This design was run with a modified .lib file in place of the original IHP SG13G2 PDK's. Gate delays, capacitances and power were changed (see the excerpt below), so these are not the results of the original IHP SG13G2. The PDK's .lef, .gds and wire RC files are unchanged.

File: src/rtl/keypad_event_queue.sv
// Debounced 11-key keypad that queues press events (digits 0-9, '#'=4'hA)
// into a 4-entry first-word-fall-through FIFO with sticky overflow.
module keypad_event_queue #(
    parameter int unsigned DEBOUNCE_CYCLES = 50000
) (
    input  logic       CLK,
    input  logic       RESETN,
    input  logic [9:0] Keypad,
    input  logic       KeypadHash,
    input  logic       FLUSH,
    input  logic       EV_READY,
    output logic       EV_VALID,
    output logic [3:0] EV_CODE,
    output logic       ANY_PRESSED,
    output logic       OVERFLOW
);
    localparam int unsigned N_KEYS = 11;
    localparam int unsigned CNT_W  = 16;
    localparam int unsigned DEPTH  = 4;
    localparam int unsigned PTR_W  = 2;
    localparam int unsigned FCNT_W = 3;
    localparam int unsigned CODE_W = 4;
    localparam logic [CNT_W-1:0] CNT_MAX = CNT_W'(DEBOUNCE_CYCLES - 1);

    logic [N_KEYS-1:0] raw;
    logic [N_KEYS-1:0] s1_q, s2_q;
    logic [N_KEYS-1:0] db_q, db_d;
    logic [CNT_W-1:0]  cnt_q [N_KEYS];
    logic [CNT_W-1:0]  cnt_d [N_KEYS];
    logic [N_KEYS-1:0] pending_q, pending_d;
    logic [N_KEYS-1:0] press;
    logic [CODE_W-1:0] mem_q [DEPTH];
    logic [CODE_W-1:0] mem_d [DEPTH];
    logic [PTR_W-1:0]  wr_ptr_q, wr_ptr_d, rd_ptr_q, rd_ptr_d;
    logic [FCNT_W-1:0] count_q, count_d;
    logic              overflow_q, overflow_d;
    logic              ev_valid_q, ev_valid_d;
    logic [CODE_W-1:0] ev_code_q, ev_code_d;
    logic              any_q, any_d;
    logic              pop, push, can_push;
    logic [CODE_W-1:0] sel;

    assign raw = {KeypadHash, Keypad};

    // Debounce, pending-bit arbitration and FIFO bookkeeping
    always_comb begin
        db_d       = db_q;
        cnt_d      = cnt_q;
        pending_d  = pending_q;
        mem_d      = mem_q;
        wr_ptr_d   = wr_ptr_q;
        rd_ptr_d   = rd_ptr_q;
        count_d    = count_q;
        overflow_d = overflow_q;
        press      = '0;
        sel        = '0;

        for (int i = 0; i < int'(N_KEYS); i++) begin
            if (s2_q[i] == db_q[i]) begin
                cnt_d[i] = '0;
            end else if (cnt_q[i] == CNT_MAX) begin
                db_d[i]  = s2_q[i];
                cnt_d[i] = '0;
                press[i] = s2_q[i];
            end else begin
                cnt_d[i] = cnt_q[i] + CNT_W'(1);
            end
        end

        // Lowest index wins: scan downward so the last hit is the smallest
        for (int i = int'(N_KEYS) - 1; i >= 0; i--) begin
            if (pending_q[i]) sel = CODE_W'(i);
        end

        pop      = (count_q != '0) && EV_READY;
        can_push = (count_q != FCNT_W'(DEPTH)) || pop;
        push     = can_push && (pending_q != '0);

        if (FLUSH) begin
            pending_d  = '0;
            overflow_d = 1'b0;
            wr_ptr_d   = '0;
            rd_ptr_d   = '0;
            count_d    = '0;
        end else begin
            if (push) begin
                pending_d[sel]  = 1'b0;
                mem_d[wr_ptr_q] = sel;
                wr_ptr_d        = wr_ptr_q + PTR_W'(1);
            end
            if (pop) rd_ptr_d = rd_ptr_q + PTR_W'(1);
            count_d = count_q + FCNT_W'(push) - FCNT_W'(pop);
            for (int i = 0; i < int'(N_KEYS); i++) begin
                if (press[i]) begin
                    if (pending_q[i]) overflow_d = 1'b1;
                    else              pending_d[i] = 1'b1;
                end
            end
        end

        ev_valid_d = (count_d != '0);
        ev_code_d  = ev_valid_d ? mem_d[rd_ptr_d] : '0;
        any_d      = |db_d;
    end

    always_ff @(posedge CLK or negedge RESETN) begin
        if (!RESETN) begin
            s1_q       <= '0;
            s2_q       <= '0;
            db_q       <= '0;
            cnt_q      <= '{default: '0};
            pending_q  <= '0;
            mem_q      <= '{default: '0};
            wr_ptr_q   <= '0;
            rd_ptr_q   <= '0;
            count_q    <= '0;
            overflow_q <= 1'b0;
            ev_valid_q <= 1'b0;
            ev_code_q  <= '0;
            any_q      <= 1'b0;
        end else begin
            s1_q       <= raw;
            s2_q       <= s1_q;
            db_q       <= db_d;
            cnt_q      <= cnt_d;
            pending_q  <= pending_d;
            mem_q      <= mem_d;
            wr_ptr_q   <= wr_ptr_d;
            rd_ptr_q   <= rd_ptr_d;
            count_q    <= count_d;
            overflow_q <= overflow_d;
            ev_valid_q <= ev_valid_d;
            ev_code_q  <= ev_code_d;
            any_q      <= any_d;
        end
    end

    assign EV_VALID    = ev_valid_q;
    assign EV_CODE     = ev_code_q;
    assign ANY_PRESSED = any_q;
    assign OVERFLOW    = overflow_q;
endmodule

File: config.mk
export PLATFORM = ihp-sg13g2
export DESIGN_NAME = keypad_event_queue
export DESIGN_NICKNAME = d
export VERILOG_FILES = /design/src/rtl/keypad_event_queue.sv
export SDC_FILE = /design/constraint.sdc
export NUM_CORES = 1
export LEC_CHECK = 0
export ABC_AREA = 1
export BUFFER_PORTS_ARGS = -buffer_cell sg13g2_buf_2
export CORE_MARGIN = 20
export CORE_UTILIZATION = 60
export CTS_BUF_LIST = sg13g2_buf_4 sg13g2_buf_8
export DETAILED_ROUTE_END_ITERATION = 6
export LIB_FILES = /design/modified/sg13g2_stdcell_typ_1p20V_25C.lib
export PLACE_DENSITY = 0.8
export SLEW_MARGIN = 20
export SYNTH_ARGS = -nofsm -noshare
export SYNTH_HDL_FRONTEND = slang
export SYNTH_SLANG_ARGS = --single-unit
File: constraint.sdc
create_clock -name CLK -period 2.7 [get_ports CLK]
set_input_delay 0.405 -clock CLK [delete_from_list [all_inputs] [get_ports CLK]]
set_output_delay 0.405 -clock CLK [all_outputs]
set_load 0.005 [all_outputs]
File: ihp-sg13g2_excerpts/config.mk
# Excerpt of ihp-sg13g2/config.mk
# A value set with ?= is a default, which the design's own settings replace.
export DONT_USE_CELLS += \
sg13g2_lgcp_1 \
sg13g2_sighold \
sg13g2_slgcp_1 \
sg13g2_dfrbp_2
export CORE_MARGIN ?= 17.5
export PLACE_DENSITY ?= 0.65
export MIN_ROUTING_LAYER    ?= Metal2
export MAX_ROUTING_LAYER    ?= Metal5
File: ihp-sg13g2_excerpts/tech.lef
# Excerpt of ihp-sg13g2/lef/sg13g2_tech.lef
LAYER Metal1
  TYPE ROUTING ;
  DIRECTION HORIZONTAL ;
  PITCH 0.42 ;
  WIDTH 0.16 ;
END Metal1
LAYER Metal2
  TYPE ROUTING ;
  DIRECTION VERTICAL ;
  PITCH 0.48 ;
  WIDTH 0.20 ;
END Metal2
LAYER Metal3
  TYPE ROUTING ;
  DIRECTION HORIZONTAL ;
  PITCH 0.42 ;
  WIDTH 0.20 ;
END Metal3
LAYER Metal4
  TYPE ROUTING ;
  DIRECTION VERTICAL ;
  PITCH 0.48 ;
  WIDTH 0.20 ;
END Metal4
LAYER Metal5
  TYPE ROUTING ;
  DIRECTION HORIZONTAL ;
  PITCH 0.42 ;
  WIDTH 0.20 ;
END Metal5
# Excerpt of ihp-sg13g2/lef/sg13g2_stdcell.lef
SITE CoreSite
  CLASS CORE ;
  SIZE 0.48 BY 3.78 ;
END CoreSite
File: ihp-sg13g2_excerpts/setRC.tcl
# Excerpt of ihp-sg13g2/setRC.tcl
# Resistance in kohm and capacitance in pF, per um of wire. Final timing uses extracted values instead.
set_layer_rc -layer Metal2 -resistance 2.53519E-03 -capacitance 1.69121E-04
set_layer_rc -layer Metal3 -resistance 1.54329E-03 -capacitance 1.82832E-04
set_layer_rc -layer Metal4 -resistance 6.31424E-04 -capacitance 1.66454E-04
set_layer_rc -layer Metal5 -resistance 6.84051E-04 -capacitance 8.57431E-05
set_wire_rc -signal -resistance 2.07259E-03 -capacitance 1.73072E-04
set_wire_rc -clock -resistance 2.48603E-03 -capacitance 1.44812E-04
File: ihp-sg13g2_excerpts/modified/cells.lib
/* modified .lib: these are not the original PDK's values */
/* An excerpt, not the whole library; the values are the modified ones that the flow read. It holds,
   for a selection of cell families, the type with the most instances after synthesis of run 1. It
   also covers part of the worst setup path after synthesis of run 1. Delay tables are given for
   some arcs of that path, cut to the rows and columns near its slews and loads. Where several
   tables fit an arc's edges, the slowest sets its delay; tables that set no delay on this path are
   left out. Further tables are examples, with their first few index points only. Other cells,
   attributes and tables are omitted. */
/* /design/modified/sg13g2_stdcell_typ_1p20V_25C.lib (modified) */
library (sg13g2_stdcell_typ_1p20V_25C) {
  delay_model : table_lookup;
  capacitive_load_unit (1,pf);
  leakage_power_unit : "1pW";
  time_unit : "1ns";
  voltage_unit : "1V";
  nom_voltage : 1.2;
  power_lut_template (POWER_7x7ds1) {
    variable_1 : input_transition_time;
    variable_2 : total_output_net_capacitance;
  }
  lu_table_template (TIMING_DELAY_7x7ds1) {
    variable_1 : input_net_transition;
    variable_2 : total_output_net_capacitance;
  }
  power_lut_template (passive_POWER_7x1ds1) {
    variable_1 : input_transition_time;
  }
  cell (sg13g2_a21oi_1) {
    area : 9.072;
    cell_leakage_power : 54.949;
    pin (Y) {
      direction : "output";
      function : "!((A1*A2)+B1)";
      timing () {
        related_pin : "A1";
        timing_sense : negative_unate;
        timing_type : combinational;
        cell_rise (TIMING_DELAY_7x7ds1) {
          index_1 ("0.0186, 0.0966, 0.174");
          index_2 ("0.001, 0.0234, 0.039");
          values ( \
            "0.0501939, 0.191212, 0.287548", \
            "0.0777331, 0.225943, 0.322732", \
            "0.0928082, 0.255144, 0.353164" \
          );
        }
      }
    }
    pin (A1) {
      direction : "input";
      capacitance : 0.00250155;
    }
    pin (A2) {
      direction : "input";
      capacitance : 0.00253108;
    }
    pin (B1) {
      direction : "input";
      capacitance : 0.00238898;
    }
  }
  cell (sg13g2_and2_1) {
    area : 9.072;
    cell_leakage_power : 70.1811;
    pin (X) {
      direction : "output";
      function : "(A*B)";
      timing () {
        related_pin : "A";
        timing_sense : positive_unate;
        timing_type : combinational;
        cell_rise (TIMING_DELAY_7x7ds1) {
          index_1 ("0.0186, 0.0966, 0.174");
          index_2 ("0.001, 0.0234, 0.039");
          values ( \
            "0.0464082, 0.0945574, 0.125149", \
            "0.068941, 0.117772, 0.14831", \
            "0.0837277, 0.133136, 0.163834" \
          );
        }
      }
    }
    pin (A) {
      direction : "input";
      capacitance : 0.00279682;
    }
    pin (B) {
      direction : "input";
      capacitance : 0.00278973;
    }
  }
  cell (sg13g2_buf_1) {
    area : 7.2576;
    cell_leakage_power : 71.7061;
    pin (X) {
      direction : "output";
      function : "A";
    }
    pin (A) {
      direction : "input";
      capacitance : 0.0026708;
    }
  }
  cell (sg13g2_buf_4) {
    area : 14.5152;
    pin (X) {
      direction : "output";
      function : "A";
      timing () {
        related_pin : "A";
        timing_sense : positive_unate;
        timing_type : combinational;
        cell_rise (TIMING_DELAY_7x7ds1) {
          index_1 ("0.0186, 0.0966");
          index_2 ("0.001, 0.0936");
          values ( \
            "0.07228, 0.149401", \
            "0.114813, 0.193141" \
          );
        }
      }
    }
    pin (A) {
      direction : "input";
      capacitance : 0.00436854;
    }
  }
  cell (sg13g2_dfrbpq_1) {
    area : 48.9888;
    cell_leakage_power : 275.679;
    pin (Q) {
      direction : "output";
      function : "IQ";
      timing () {
        related_pin : "CLK";
        timing_sense : non_unate;
        timing_type : rising_edge;
        cell_rise (TIMING_DELAY_7x7ds1) {
          index_1 ("0.0186, 0.0966");
          index_2 ("0.001, 0.0234, 0.039");
          values ( \
            "0.15006, 0.212694, 0.254277", \
            "0.186128, 0.249314, 0.291009" \
          );
        }
      }
    }
    pin (CLK) {
      direction : "input";
      capacitance : 0.00307434;
      internal_power () {
        rise_power (passive_POWER_7x1ds1) {
          index_1 ("0.0186, 0.0966");
          values ( \
            "0.0107154, 0.0103407" \
          );
        }
      }
    }
    pin (D) {
      direction : "input";
      capacitance : 0.00157578;
    }
    pin (RESET_B) {
      direction : "input";
      capacitance : 0.00564619;
    }
    ff (IQ,IQN) {
      clear : "RESET_B'";
      clocked_on : "CLK";
      next_state : "D";
    }
  }
  cell (sg13g2_inv_1) {
    area : 5.4432;
    cell_leakage_power : 32.1316;
    pin (Y) {
      direction : "output";
      function : "!(A)";
      timing () {
        related_pin : "A";
        timing_sense : negative_unate;
        timing_type : combinational;
        cell_rise (TIMING_DELAY_7x7ds1) {
          index_1 ("0.0186, 0.0966");
          index_2 ("0.001, 0.0234, 0.039");
          values ( \
            "0.0133671, 0.055183, 0.0832891", \
            "0.0258917, 0.0827964, 0.112022" \
          );
        }
      }
    }
    pin (A) {
      direction : "input";
      capacitance : 0.00298215;
    }
  }
  cell (sg13g2_nand2_1) {
    area : 7.2576;
    cell_leakage_power : 74.746;
    pin (Y) {
      direction : "output";
      function : "!(A*B)";
      timing () {
        related_pin : "A";
        timing_sense : negative_unate;
        timing_type : combinational;
        cell_fall (TIMING_DELAY_7x7ds1) {
          index_1 ("0.0186, 0.0966");
          index_2 ("0.001, 0.0234");
          values ( \
            "0.0180896, 0.0744852", \
            "0.0317587, 0.0993594" \
          );
        }
      }
      internal_power () {
        related_pin : "B";
        rise_power (POWER_7x7ds1) {
          index_1 ("0.0186, 0.0966");
          index_2 ("0.001, 0.0234, 0.039");
          values ( \
            "0.00153452, 0.00165058, 0.00163117", \
            "0.00141451, 0.0015435, 0.00154758" \
          );
        }
      }
    }
    pin (A) {
      direction : "input";
      capacitance : 0.00282821;
    }
    pin (B) {
      direction : "input";
      capacitance : 0.00291856;
    }
  }
  cell (sg13g2_nand3_1) {
    area : 9.072;
    pin (Y) {
      direction : "output";
      function : "!(A*B*C)";
      timing () {
        related_pin : "B";
        timing_sense : negative_unate;
        timing_type : combinational;
        cell_fall (TIMING_DELAY_7x7ds1) {
          index_1 ("0.0186, 0.0966");
          index_2 ("0.001, 0.0234, 0.039");
          values ( \
            "0.0319889, 0.113186, 0.168986", \
            "0.0475805, 0.133839, 0.189921" \
          );
        }
      }
      timing () {
        related_pin : "C";
        timing_sense : negative_unate;
        timing_type : combinational;
        cell_fall (TIMING_DELAY_7x7ds1) {
          index_1 ("0.0186, 0.0966, 0.174");
          index_2 ("0.001, 0.0234");
          values ( \
            "0.0342907, 0.115508", \
            "0.0497357, 0.134258", \
            "0.0599334, 0.15011" \
          );
        }
      }
    }
    pin (A) {
      direction : "input";
      capacitance : 0.00282217;
    }
    pin (B) {
      direction : "input";
      capacitance : 0.0029493;
    }
    pin (C) {
      direction : "input";
      capacitance : 0.00291959;
    }
  }
  cell (sg13g2_nor2_1) {
    area : 7.2576;
    cell_leakage_power : 46.4372;
    pin (Y) {
      direction : "output";
      function : "!(A+B)";
      timing () {
        related_pin : "A";
        timing_sense : negative_unate;
        timing_type : combinational;
        cell_rise (TIMING_DELAY_7x7ds1) {
          index_1 ("0.0186, 0.0966");
          index_2 ("0.001, 0.0234, 0.039");
          values ( \
            "0.0289441, 0.119313, 0.18126", \
            "0.0452713, 0.140788, 0.202943" \
          );
        }
      }
      internal_power () {
        related_pin : "B";
        rise_power (POWER_7x7ds1) {
          index_1 ("0.0186, 0.0966, 0.174");
          index_2 ("0.001, 0.0234, 0.039");
          values ( \
            "0.00176056, 0.00208986, 0.00209184", \
            "0.00169482, 0.00189022, 0.00191822", \
            "0.00181627, 0.00187279, 0.0018878" \
          );
        }
      }
    }
    pin (A) {
      direction : "input";
      capacitance : 0.00255417;
    }
    pin (B) {
      direction : "input";
      capacitance : 0.00245201;
    }
  }
  cell (sg13g2_o21ai_1) {
    area : 9.072;
    cell_leakage_power : 73.4512;
    pin (Y) {
      direction : "output";
      function : "!((A1+A2)*B1)";
      timing () {
        related_pin : "B1";
        timing_sense : negative_unate;
        timing_type : combinational;
        when : "(!A1 * A2)";
        cell_rise (TIMING_DELAY_7x7ds1) {
          index_1 ("0.0186, 0.0966");
          index_2 ("0.001, 0.0234, 0.039");
          values ( \
            "0.0199206, 0.0789359, 0.118675", \
            "0.0379939, 0.111915, 0.152518" \
          );
        }
      }
    }
    pin (A1) {
      direction : "input";
      capacitance : 0.00330412;
    }
    pin (A2) {
      direction : "input";
      capacitance : 0.00327379;
    }
    pin (B1) {
      direction : "input";
      capacitance : 0.00314544;
    }
  }
  cell (sg13g2_or2_1) {
    area : 9.072;
    cell_leakage_power : 55.1496;
    pin (X) {
      direction : "output";
      function : "(A+B)";
      timing () {
        related_pin : "A";
        timing_sense : positive_unate;
        timing_type : combinational;
        cell_rise (TIMING_DELAY_7x7ds1) {
          index_1 ("0.0186, 0.0966, 0.174");
          index_2 ("0.001, 0.0234, 0.039");
          values ( \
            "0.0603124, 0.130905, 0.177378", \
            "0.100078, 0.17123, 0.21776", \
            "0.125722, 0.197804, 0.244291" \
          );
        }
      }
    }
    pin (A) {
      direction : "input";
      capacitance : 0.00209844;
    }
    pin (B) {
      direction : "input";
      capacitance : 0.00195255;
    }
  }
  cell (sg13g2_xnor2_1) {
    area : 14.5152;
    cell_leakage_power : 167.5;
    pin (Y) {
      direction : "output";
      function : "!(A^B)";
      timing () {
        related_pin : "A";
        timing_sense : non_unate;
        timing_type : combinational;
        cell_rise (TIMING_DELAY_7x7ds1) {
          index_1 ("0.0186, 0.0966, 0.174");
          index_2 ("0.001, 0.0234, 0.039");
          values ( \
            "0.0315497, 0.108121, 0.160281", \
            "0.0475239, 0.126778, 0.17915", \
            "0.0574474, 0.142893, 0.195717" \
          );
        }
      }
    }
    pin (A) {
      direction : "input";
      capacitance : 0.0053407;
    }
    pin (B) {
      direction : "input";
      capacitance : 0.00483389;
    }
  }
}
The following results are with the modified .lib, not the original.
== Word level (Yosys, flattened, before mapping) ==
Cells that the tools add are included.

* Shift operators: 0
* $add $sub $neg: 15
* Multipliers: 0
* Divide/modulo/power cells: 0
* Mux-type cells: 144
* Bitwise gates (word level): 4
* Reduce and logical (&&, ||, !) cells: 10
* Equality and inequality tests: 23
* Magnitude comparators: 5

{| class="wikitable"
|+ Operators with widths
! kind !! number
|-
| 16-bit 2-to-1 mux || 24
|-
| 16-bit by 1-bit adder with 16-bit output (second input constant) || 11
|-
| 16-bit equality test (second input constant) || 11
|-
| 1-bit 2-to-1 mux || 94
|-
| 4-bit 2-to-1 mux || 15
|-
| 11-bit 2-to-1 mux || 2
|-
| 16-bit bitwise mux || 1
|-
| 11-bit AND || 1
|-
| 1-bit equality test || 11
|-
| 11-bit NOT || 1
|-
| 11-bit nonzero test || 1
|-
| 11-bit OR reduction || 1
|-
| 4-bit binary-select mux with 2-bit select || 1
|-
| 4-bit demux with 2-bit select || 1
|-
| 2-bit 2-to-1 mux || 4
|-
| 3-bit >= comparator (second input constant) || 2
|-
| 2-bit NOT with 3-bit output || 2
|-
| 3-bit nonzero test || 2
|-
| 4-bit by 5-bit < comparator with 1-bit output (second input constant) || 1
|-
| 2-bit by 1-bit adder with 2-bit output (second input constant) || 2
|-
| 1-bit demux with 4-bit select || 1
|-
| 4-bit by 1-bit >= comparator with 1-bit output (second input constant) || 1
|-
| 1-bit logical AND || 4
|-
| 3-bit by 1-bit adder with 3-bit output || 1
|-
| 6 further kinds || 6
|}

* Word-level logic and storage cells: 227
* Memory bits (read-only): 0
* Latch bits: 0
* Output and inout bits: 7
* Memories: 0
* Register bits after elaboration: 250
* Memory bits (writable): 0
* Input bits: 15

== Depth between registers and ports, before layout ==
Gate-level depths: netlist of run 1.

* Depth in word-level cells: 29
* Depth in mapped cells: 16
* Mapped depth without buffers: 15

== Worst setup path before layout of run 1 ==
No wires, ideal clock.

* Path kind: in2reg
* Start: input port FLUSH
* End: register ev_code_q[2] (netlist: EV_CODE[2])
* Buffers on the path: 3
* Setup slack: 1623 ps
* Required time: 2591 ps
* Data arrival time: 968 ps
* Stages: 13
* Cell sequence: buf_2 inv_1 nand3_1 buf_2 inv_1 buf_4 nand3_1 nand2_1 inv_1 o21ai_1 nand2_1 nand2_1 inv_1

* Word-level cells in the longest chain between the ends: 6

{| class="wikitable"
|+ RTL lines
! element !! line !! text
|-
| from (decl) || 10 || <nowiki>input logic FLUSH,</nowiki>
|-
| 2-bit 2-to-1 mux || 79 || <nowiki>if (FLUSH) begin</nowiki>
|-
| via rd_ptr_d[0] || 34 || <nowiki>logic [PTR_W-1:0] wr_ptr_q, wr_ptr_d, rd_ptr_q, rd_ptr_d;</nowiki>
|-
| 2-bit NOT with 3-bit output (not written as such) || 102 || <nowiki>ev_code_d = ev_valid_d ? mem_d[rd_ptr_d] : '0;</nowiki>
|-
| 4-bit binary-select mux with 2-bit select || 102 ||
|-
| 4-bit 2-to-1 mux (not written as such) (2 in series) || 102 ||
|-
| 4-bit 2-to-1 mux || 102 ||
|-
| via ev_code_d[2] || 38 || <nowiki>logic [CODE_W-1:0] ev_code_q, ev_code_d;</nowiki>
|-
| to (signal assigned) || 133 || <nowiki>ev_code_q <= ev_code_d;</nowiki>
|-
| to (decl) || 38 ||
|}

The timed path passes the listed nets, and every way through them passes these cells. The select of a mux whose other input is x is not followed.
A chain may end at the register's enable or synchronous reset.

== Use of the excerpt's cells after synthesis of run 1 ==
{| class="wikitable"
|+ Cells by type
! library cell !! number !! total area (µm²)
|-
| dfrbpq_1 || 250 || 12247.2
|-
| inv_1 || 241 || 1311.8
|-
| nor2_1 || 236 || 1712.8
|-
| nand2_1 || 192 || 1393.5
|-
| nand3_1 || 57 || 517.1
|-
| o21ai_1 || 26 || 235.9
|-
| a21oi_1 || 21 || 190.5
|-
| buf_1 || 13 || 94.3
|-
| xnor2_1 || 11 || 159.7
|-
| or2_1 || 6 || 54.4
|-
| and2_1 || 4 || 36.3
|-
| buf_4 || 2 || 29.0
|-
| types not in the excerpt (15) || 323 || 3302.2
|-
| all cells || 1382 || 21284.7
|}

== Worst setup path after synthesis of run 1, arc by arc ==
No wires, ideal clock.

* Path kind: in2reg
* Input arrival: 0.4050 ns

{| class="wikitable"
|+ Arc by arc
! library cell !! arc !! edge in and out !! slew at the input (ns) !! output load (pF) !! arc delay (ns) !! arrival at the output (ns)
|-
| buf_2 || A -> X || fall -> fall || 0.0000 || 0.0203 || 0.0797 || 0.4847
|-
| inv_1 || A -> Y || fall -> rise || 0.0440 || 0.0148 || 0.0463 || 0.5310
|-
| nand3_1 || B -> Y || rise -> fall || 0.0462 || 0.0030 || 0.0451 || 0.5761
|-
| buf_2 || A -> X || fall -> fall || 0.0318 || 0.0197 || 0.0943 || 0.6704
|-
| inv_1 || A -> Y || fall -> rise || 0.0440 || 0.0076 || 0.0312 || 0.7016
|-
| buf_4 || A -> X || rise -> rise || 0.0282 || 0.0297 || 0.1014 || 0.8030
|-
| nand3_1 || C -> Y || rise -> fall || 0.0476 || 0.0028 || 0.0466 || 0.8496
|-
| nand2_1 || A -> Y || fall -> rise || 0.0299 || 0.0030 || 0.0191 || 0.8688
|-
| inv_1 || A -> Y || rise -> fall || 0.0198 || 0.0031 || 0.0163 || 0.8850
|-
| o21ai_1 || B1 -> Y || fall -> rise || 0.0107 || 0.0029 || 0.0229 || 0.9079
|-
| nand2_1 || A -> Y || rise -> fall || 0.0514 || 0.0028 || 0.0287 || 0.9366
|-
| nand2_1 || A -> Y || fall -> rise || 0.0209 || 0.0030 || 0.0175 || 0.9542
|-
| inv_1 || A -> Y || rise -> fall || 0.0194 || 0.0016 || 0.0140 || 0.9681
|}

* Data arrival time: 0.9681 ns
* Required time: 2.5911 ns
* Setup slack: 1.6230 ns

The following results are with the modified .lib, not the original.
==> flow_summary.json, run 1 <==
{
  "power_density_nw_per_um2": 311.4,
  "hold_path.class": "reg -> reg",
  "fin_cells": 1484,
  "crit_path_end_kind": "asynchronous set/reset pin",
  "die_h_um": 228.3,
  "synth_common_cells": "250 x dfrbpq_1, 241 x inv_1, 236 x nor2_1",
  "io_pins": 22,
  "die_x_um": 228.3,
  "ys_ff_latch": 250,
  "critPathLaunchType": "input port",
  "nWellTaps": 0,
  "clock.fmax_mhz": 861.3,
  "finalCriticalPeriod_ps": 1161,
  "drv_cap": 0,
  "busiest_layer": "Metal2",
  "timing.final.ws_setup_ps": 1539,
  "clkTransAtPathRegs_ps": 30,
  "synth_seq_area_share_pct": 57.54,
  "dieArea_um2": 52140,
  "final.setup.tns_ps": 0,
  "hpwlAfterDp_mm": 23.07,
  "wl_metal4_um": 575,
  "cts_setup_buffers": 0,
  "grt_overflow": 0,
  "fillers": 1710,
  "fin_nets": 1500,
  "use_metal2_pct": 19.75,
  "clock_latency_ps": 300,
  "vias_per_cell": 5.910,
  "synth_warnings": 1,
  "hold_ws_ps": 180.8,
  "start_util_pct": 61.07,
  "hold_violations": 0,
  "yosysMostFrequentCell": "dfrbpq_1",
  "tightestPinTransition_ps": 260.1,
  "irDropWorstVdd_v": 0.005765,
  "grt_pass1_vias": 8934,
  "grt_antenna_before_repair": 0,
  "num_rows": 49,
  "cts_root_buffer": "buf_8",
  "yosysTopAreaCell": "dfrbpq_1",
  "place_congestion": 0.4688,
  "dominantRegCellSynth": "dfrbpq_1",
  "numClockSinks": 250,
  "status": "finished clean",
  "grt_max_degree": 9,
  "fin_crit_sh_pct": 43.00,
  "dp_cells": 1442,
  "synth_area_um2": 21280,
  "final_max_slew_viol_count": 0,
  "grtUsageTotal_pct": 7.805,
  "cts_max_level": 3,
  "seq_area_um2": 12250,
  "drt-metal2-wl_mm": 16.71,
  "synth_area_leaders": "dfrbpq_1 58%, nor2_1 8.0%, nor3_1 7.0%",
  "setup_viol": 0,
  "cts_buffer_depth": 3,
  "syn_avg_cell_area_um2": 15.40,
  "grtUsagemetal4_pct": 0.008464,
  "cts_made_buffers": 41,
  "r2r_cells": 14,
  "worstSetupPathType": "in -> async",
  "dr_wl_metal3_mm": 12.85,
  "n_antenna_cell": 0,
  "port_buffers": 21,
  "required_ps": 2810,
  "grt_pass1_wl_mm": 50.45,
  "area_delta_synth_final_pct": 6.760,
  "wl_per_cell_um": 20.31,
  "syn_inst": 1382,
  "finClkSkew_ps": 8.919,
  "dr.first_iter.drc_count": 334,
  "route.detailed.drc": 0,
  "ant_nets": 0,
  "core_um2": 34850,
  "holdBufCountCts": 0,
  "totalPowerFinal_uw": 7077,
  "first_pass_iters": 5,
  "synth.distinct_cells": 27,
  "arrival_ps": 1270,
  "power.leakage_uw": 0.5196,
  "vias": 8771,
  "post_cts_resized": 0,
  "drive_gt1_share_pct": 7.884,
  "relSlewSlack_pct": 89.63,
  "synth_top_area_share_pct": 57.54,
  "drt-total-wl_mm": 30.14,
  "rsz0062_at_grt": "no",
  "hold_depth": 0,
  "drv_fanout": 0,
  "gr-usage-metal3_pct": 12.26,
  "cts_tree": "built",
  "critPathMaxFanout": 8,
  "synthesis.nets": 1397,
  "dp_slack_ps": 1210,
  "multi_input_area_um2": 7575
}
## metrics by stage
| stage | instance area [um2] | utilization (%) |
|---|---|---|
| after floorplan | 21280 | - |
| after global placement | 21740 | 62.38 |
| after detailed placement | 21740 | 62.38 |
| after CTS | 22720 | 65.20 |
| after global routing | 22720 | 65.20 |
| final | 22720 | 65.20 |
## worst max-delay path: stages
cell and delay, ps:
buf_2 110, buf_1 210, buf_1 250, buf_1 290
## cell families after synthesis
logic type	count (synthesis)	synth area share (%)
flip-flops	250	57.54
XOR/XNOR	13	0.8865
buffers and inverters	259	6.871
AND/OR/NAND/NOR	811	32.58
AO/OA/AOI/OAI	49	2.123
## worst paths after layout
path                                    to  slack [ps]  startpoint
worst max-delay path            cnt_q[109]        1540      RESETN
worst min-delay path               s2_q[7]         180     s1_q[7]
max in group CLK                EV_CODE[0]        1620  count_q[1]
worst max register to register  EV_CODE[0]        1620  count_q[1]
worst min register to register     s2_q[7]         180     s1_q[7]
min in group asynchronous        mem_q[10]         470      RESETN
## power breakdown
part	switching [uW]	internal (uW)
logic	225	102
clock network	964	779
registers	33.7	4970
## flip-flops by register name, summed over array words and instances (netlist names), 2 cells and up
signal,cells
db_q,11
count_q,3
cnt_q,176
s1_q,11
rd_ptr_q,2
mem_q,16
wr_ptr_q,2
s2_q,11
pending_q,11
EV_CODE,4
## placed cells by master, fill, tap and decap left out, types with 20 or more instances in the layout
| cell type | Yosys | final |
|---|---|---|
| nor3_1 | 165 | 165 |
| a21oi_1 | 21 | 21 |
| nor2_1 | 236 | 236 |
| buf_2 | 3 | 21 |
| nand2b_1 | 21 | 21 |
| dfrbpq_1 | 250 | 250 |
| nand3_1 | 57 | 57 |
| inv_1 | 241 | 241 |
| buf_8 | 0 | 41 |
| nand2_1 | 192 | 192 |
| o21ai_1 | 26 | 26 |
| buf_1 | 13 | 57 |
| nor2b_2 | 20 | 20 |
| nand4_1 | 38 | 38 |
## cell type report
| cell class | count | area share, % |
|---|---|---|
| clock buffer | 41 | 4.256 |
| clock inverter | 1 | 0.07985 |
| inverter | 241 | 5.773 |
| multi-input combinational | 873 | 33.34 |
| sequential | 250 | 53.90 |
| timing repair buffer | 78 | 2.659 |
## routing by layer
metal,vias to the layer above,share of wire [%]
Metal5,-,0
Metal4,0,1.9
Metal3,120,43
Metal2,3860,55
Metal1,4791,-
Note: power is estimated with default switching activity, not from simulation.
==> run 2: changes to the inputs <==
- clock period: 2.7 -> 1.1 ns (I/O delays scaled with it)
The following results are with the modified .lib, not the original.
==> flow_summary.json, run 2 (synthesis gave the netlist of run 1 again) <==
{
  "status": "finished clean",
  "numClockSinks": 250,
  "critPathLaunchType": "register",
  "wl_per_cell_um": 20.23,
  "n_antenna_cell": 0,
  "drive_gt1_share_pct": 9.861,
  "setup_viol": 0,
  "worstSetupPathType": "reg -> reg",
  "relSlewSlack_pct": 90.56,
  "regMostFlops": "cnt_q",
  "fin_nets": 1527,
  "finalCriticalPeriod_ps": 992.9,
  "start_util_pct": 61.07,
  "r2r_cells": 14,
  "required_ps": 1280,
  "cts_buffer_depth": 3,
  "dr.first_iter.drc_count": 349,
  "ff2ff_setup_slack_ps": 110,
  "clock_latency_ps": 290,
  "utilization_pct": 66.54,
  "clkTransAtPathRegs_ps": 40,
  "nWellTaps": 0,
  "final_max_slew_viol_count": 0,
  "power_density_nw_per_um2": 750.5,
  "num_rows": 49,
  "fin_crit_sh_pct": 90.27,
  "mostFrequentLayoutCells": "248 x dfrbpq_1, 241 x inv_1, 234 x nor2_1",
  "hold_depth": 2,
  "power.leakage_uw": 0.5151,
  "port_buffers": 21,
  "area_delta_synth_final_pct": 8.950,
  "holdPathEnd": "OVERFLOW",
  "max_stage_delay_ps": 200,
  "largest_reg_flops": 176,
  "tightestPinTransition_ps": 236.7,
  "rr_startpoint": "count_q[1]",
  "grt_overflow": 0,
  "cts_root_buffer": "buf_8",
  "vias": 9012,
  "hold_violations": 0,
  "core_um2": 34850,
  "reg2reg_to": "EV_CODE[0]",
  "ant_nets": 0,
  "drt-total-wl_mm": 30.57,
  "cts_tree": "built",
  "critPathMaxFanout": 7,
  "grt_pass1_wl_mm": 51.68,
  "cts_max_level": 3,
  "die_x_um": 228.3,
  "cts_made_buffers": 41,
  "crit_path_top_delay_cell": "dfrbpq_1",
  "rsz0062_at_grt": "no",
  "fillers": 1644,
  "grt_max_degree": 9,
  "route.detailed.drc": 0,
  "drv_fanout": 0,
  "die_h_um": 228.3,
  "grtUsageTotal_pct": 7.949,
  "worstHoldStart": "FLUSH",
  "crit_path_end_kind": "register",
  "clock.fmax_mhz": 1007,
  "hpwlAfterDp_mm": 23.54,
  "dieArea_um2": 52140,
  "final_common_cell": "dfrbpq_1",
  "drv_cap": 0,
  "irDropWorstVdd_v": 0.01302,
  "vias_per_cell": 5.964,
  "place_congestion": 0.4725,
  "hold_path.class": "in -> reg",
  "finClkSkew_ps": 8.804,
  "final.setup.tns_ps": 0,
  "arrival_ps": 1180,
  "grt_pass1_vias": 9068,
  "reg_top3": "cnt_q x176, mem_q x16",
  "crit_chain": "nor3_1, nor2_1, inv_1, nor2_1, inv_1, nand3_1, inv_1, buf_1, nand3_1, nand2_1, nand2_1, nand2_1, nand2_1, inv_1",
  "grt_antenna_before_repair": 0,
  "io_pins": 22,
  "first_pass_iters": 5
}
run 2: cell types whose count changed in the layout (fill, tap and decap cells not counted), sizes merged:
cell / before / now
dlygate4sd3: 0 / 11
buf: 119 / 135
run 2: how the worst max path moves through the flow:
stage | startpoint | slack (ps) | endpoint
2_1_floorplan | count_q[1] | 220 | EV_CODE[2]
3_3_place_gp | pending_q[7] | 120 | EV_CODE[2]
3_5_place_dp | RESETN | 70 | cnt_q[25]
4_1_cts | pending_q[0] | 90 | EV_CODE[2]
5_1_grt | cnt_q[80] | 1 | ANY_PRESSED
6_report | count_q[1] | 110 | EV_CODE[0]
run 2: timing repair:
| item | 4_1_cts | 5_1_grt |
|---|---|---|
| setup buffers | 0 | 2 |
| setup endpoints to repair | 0 | 6 |
| hold buffers | 11 | 0 |
| hold endpoints to repair | 11 | 0 |
| resized for setup | 0 | 5 |
run 2: per-layer routing:
metal   global-route usage, %  wire, um  share of wire (%)  up-vias
Metal1                      -         -                  -     4852
Metal2                  20.44     16910                 55     4007
Metal3                  12.20     12810                 42      153
Metal4                0.05925       849                2.8        0
Metal5                      0         0                  0        -
run 2: power by group:
part | internal [uW] | total (uW) | switching [uW]
sequential | 12200 | 12300 | 82.8
clock | 1910 | 4260 | 2340
combinational | 291 | 853 | 562
total | 14400 | 17400 | 2990
run 2: critical path, delay by kind of cell (launching register included):
| family | cells | cell delay, ps |
|---|---|---|
| buffers and inverters | 5 | 310 |
| flip-flops | 1 | 200 |
| AND/OR/NAND/NOR | 9 | 370 |
run 2: layout make-up:
class | count | area, um2 | area share [%]
clock buffers | 41 | 967.1 | 4.170
flip-flops and latches | 250 | 12250 | 52.83
clock inverters | 1 | 18.14 | 0.07824
multi-input cells | 873 | 7586 | 32.71
repair buffers | 105 | 1056 | 4.554
inverters | 241 | 1312 | 5.657
run 2: through the flow:
| step | power [uW] | cell area, um2 | worst slack [ps] | hold WS [ps] | cells |
|---|---|---|---|---|---|
| after floorplan | 12880 | 21280 | 217.5 | 176.5 | 1382 |
| after global placement | 13220 | 21990 | 121.5 | 177.9 | 1455 |
| after detailed placement | 13250 | 22000 | 66.96 | 177.1 | 1456 |
| after CTS | 17490 | 23160 | 88.22 | 23.89 | 1509 |
| after global routing | 17910 | 23190 | 1.285 | 26.84 | 1511 |
| final | 17400 | 23190 | 107.1 | 48.31 | 1511 |
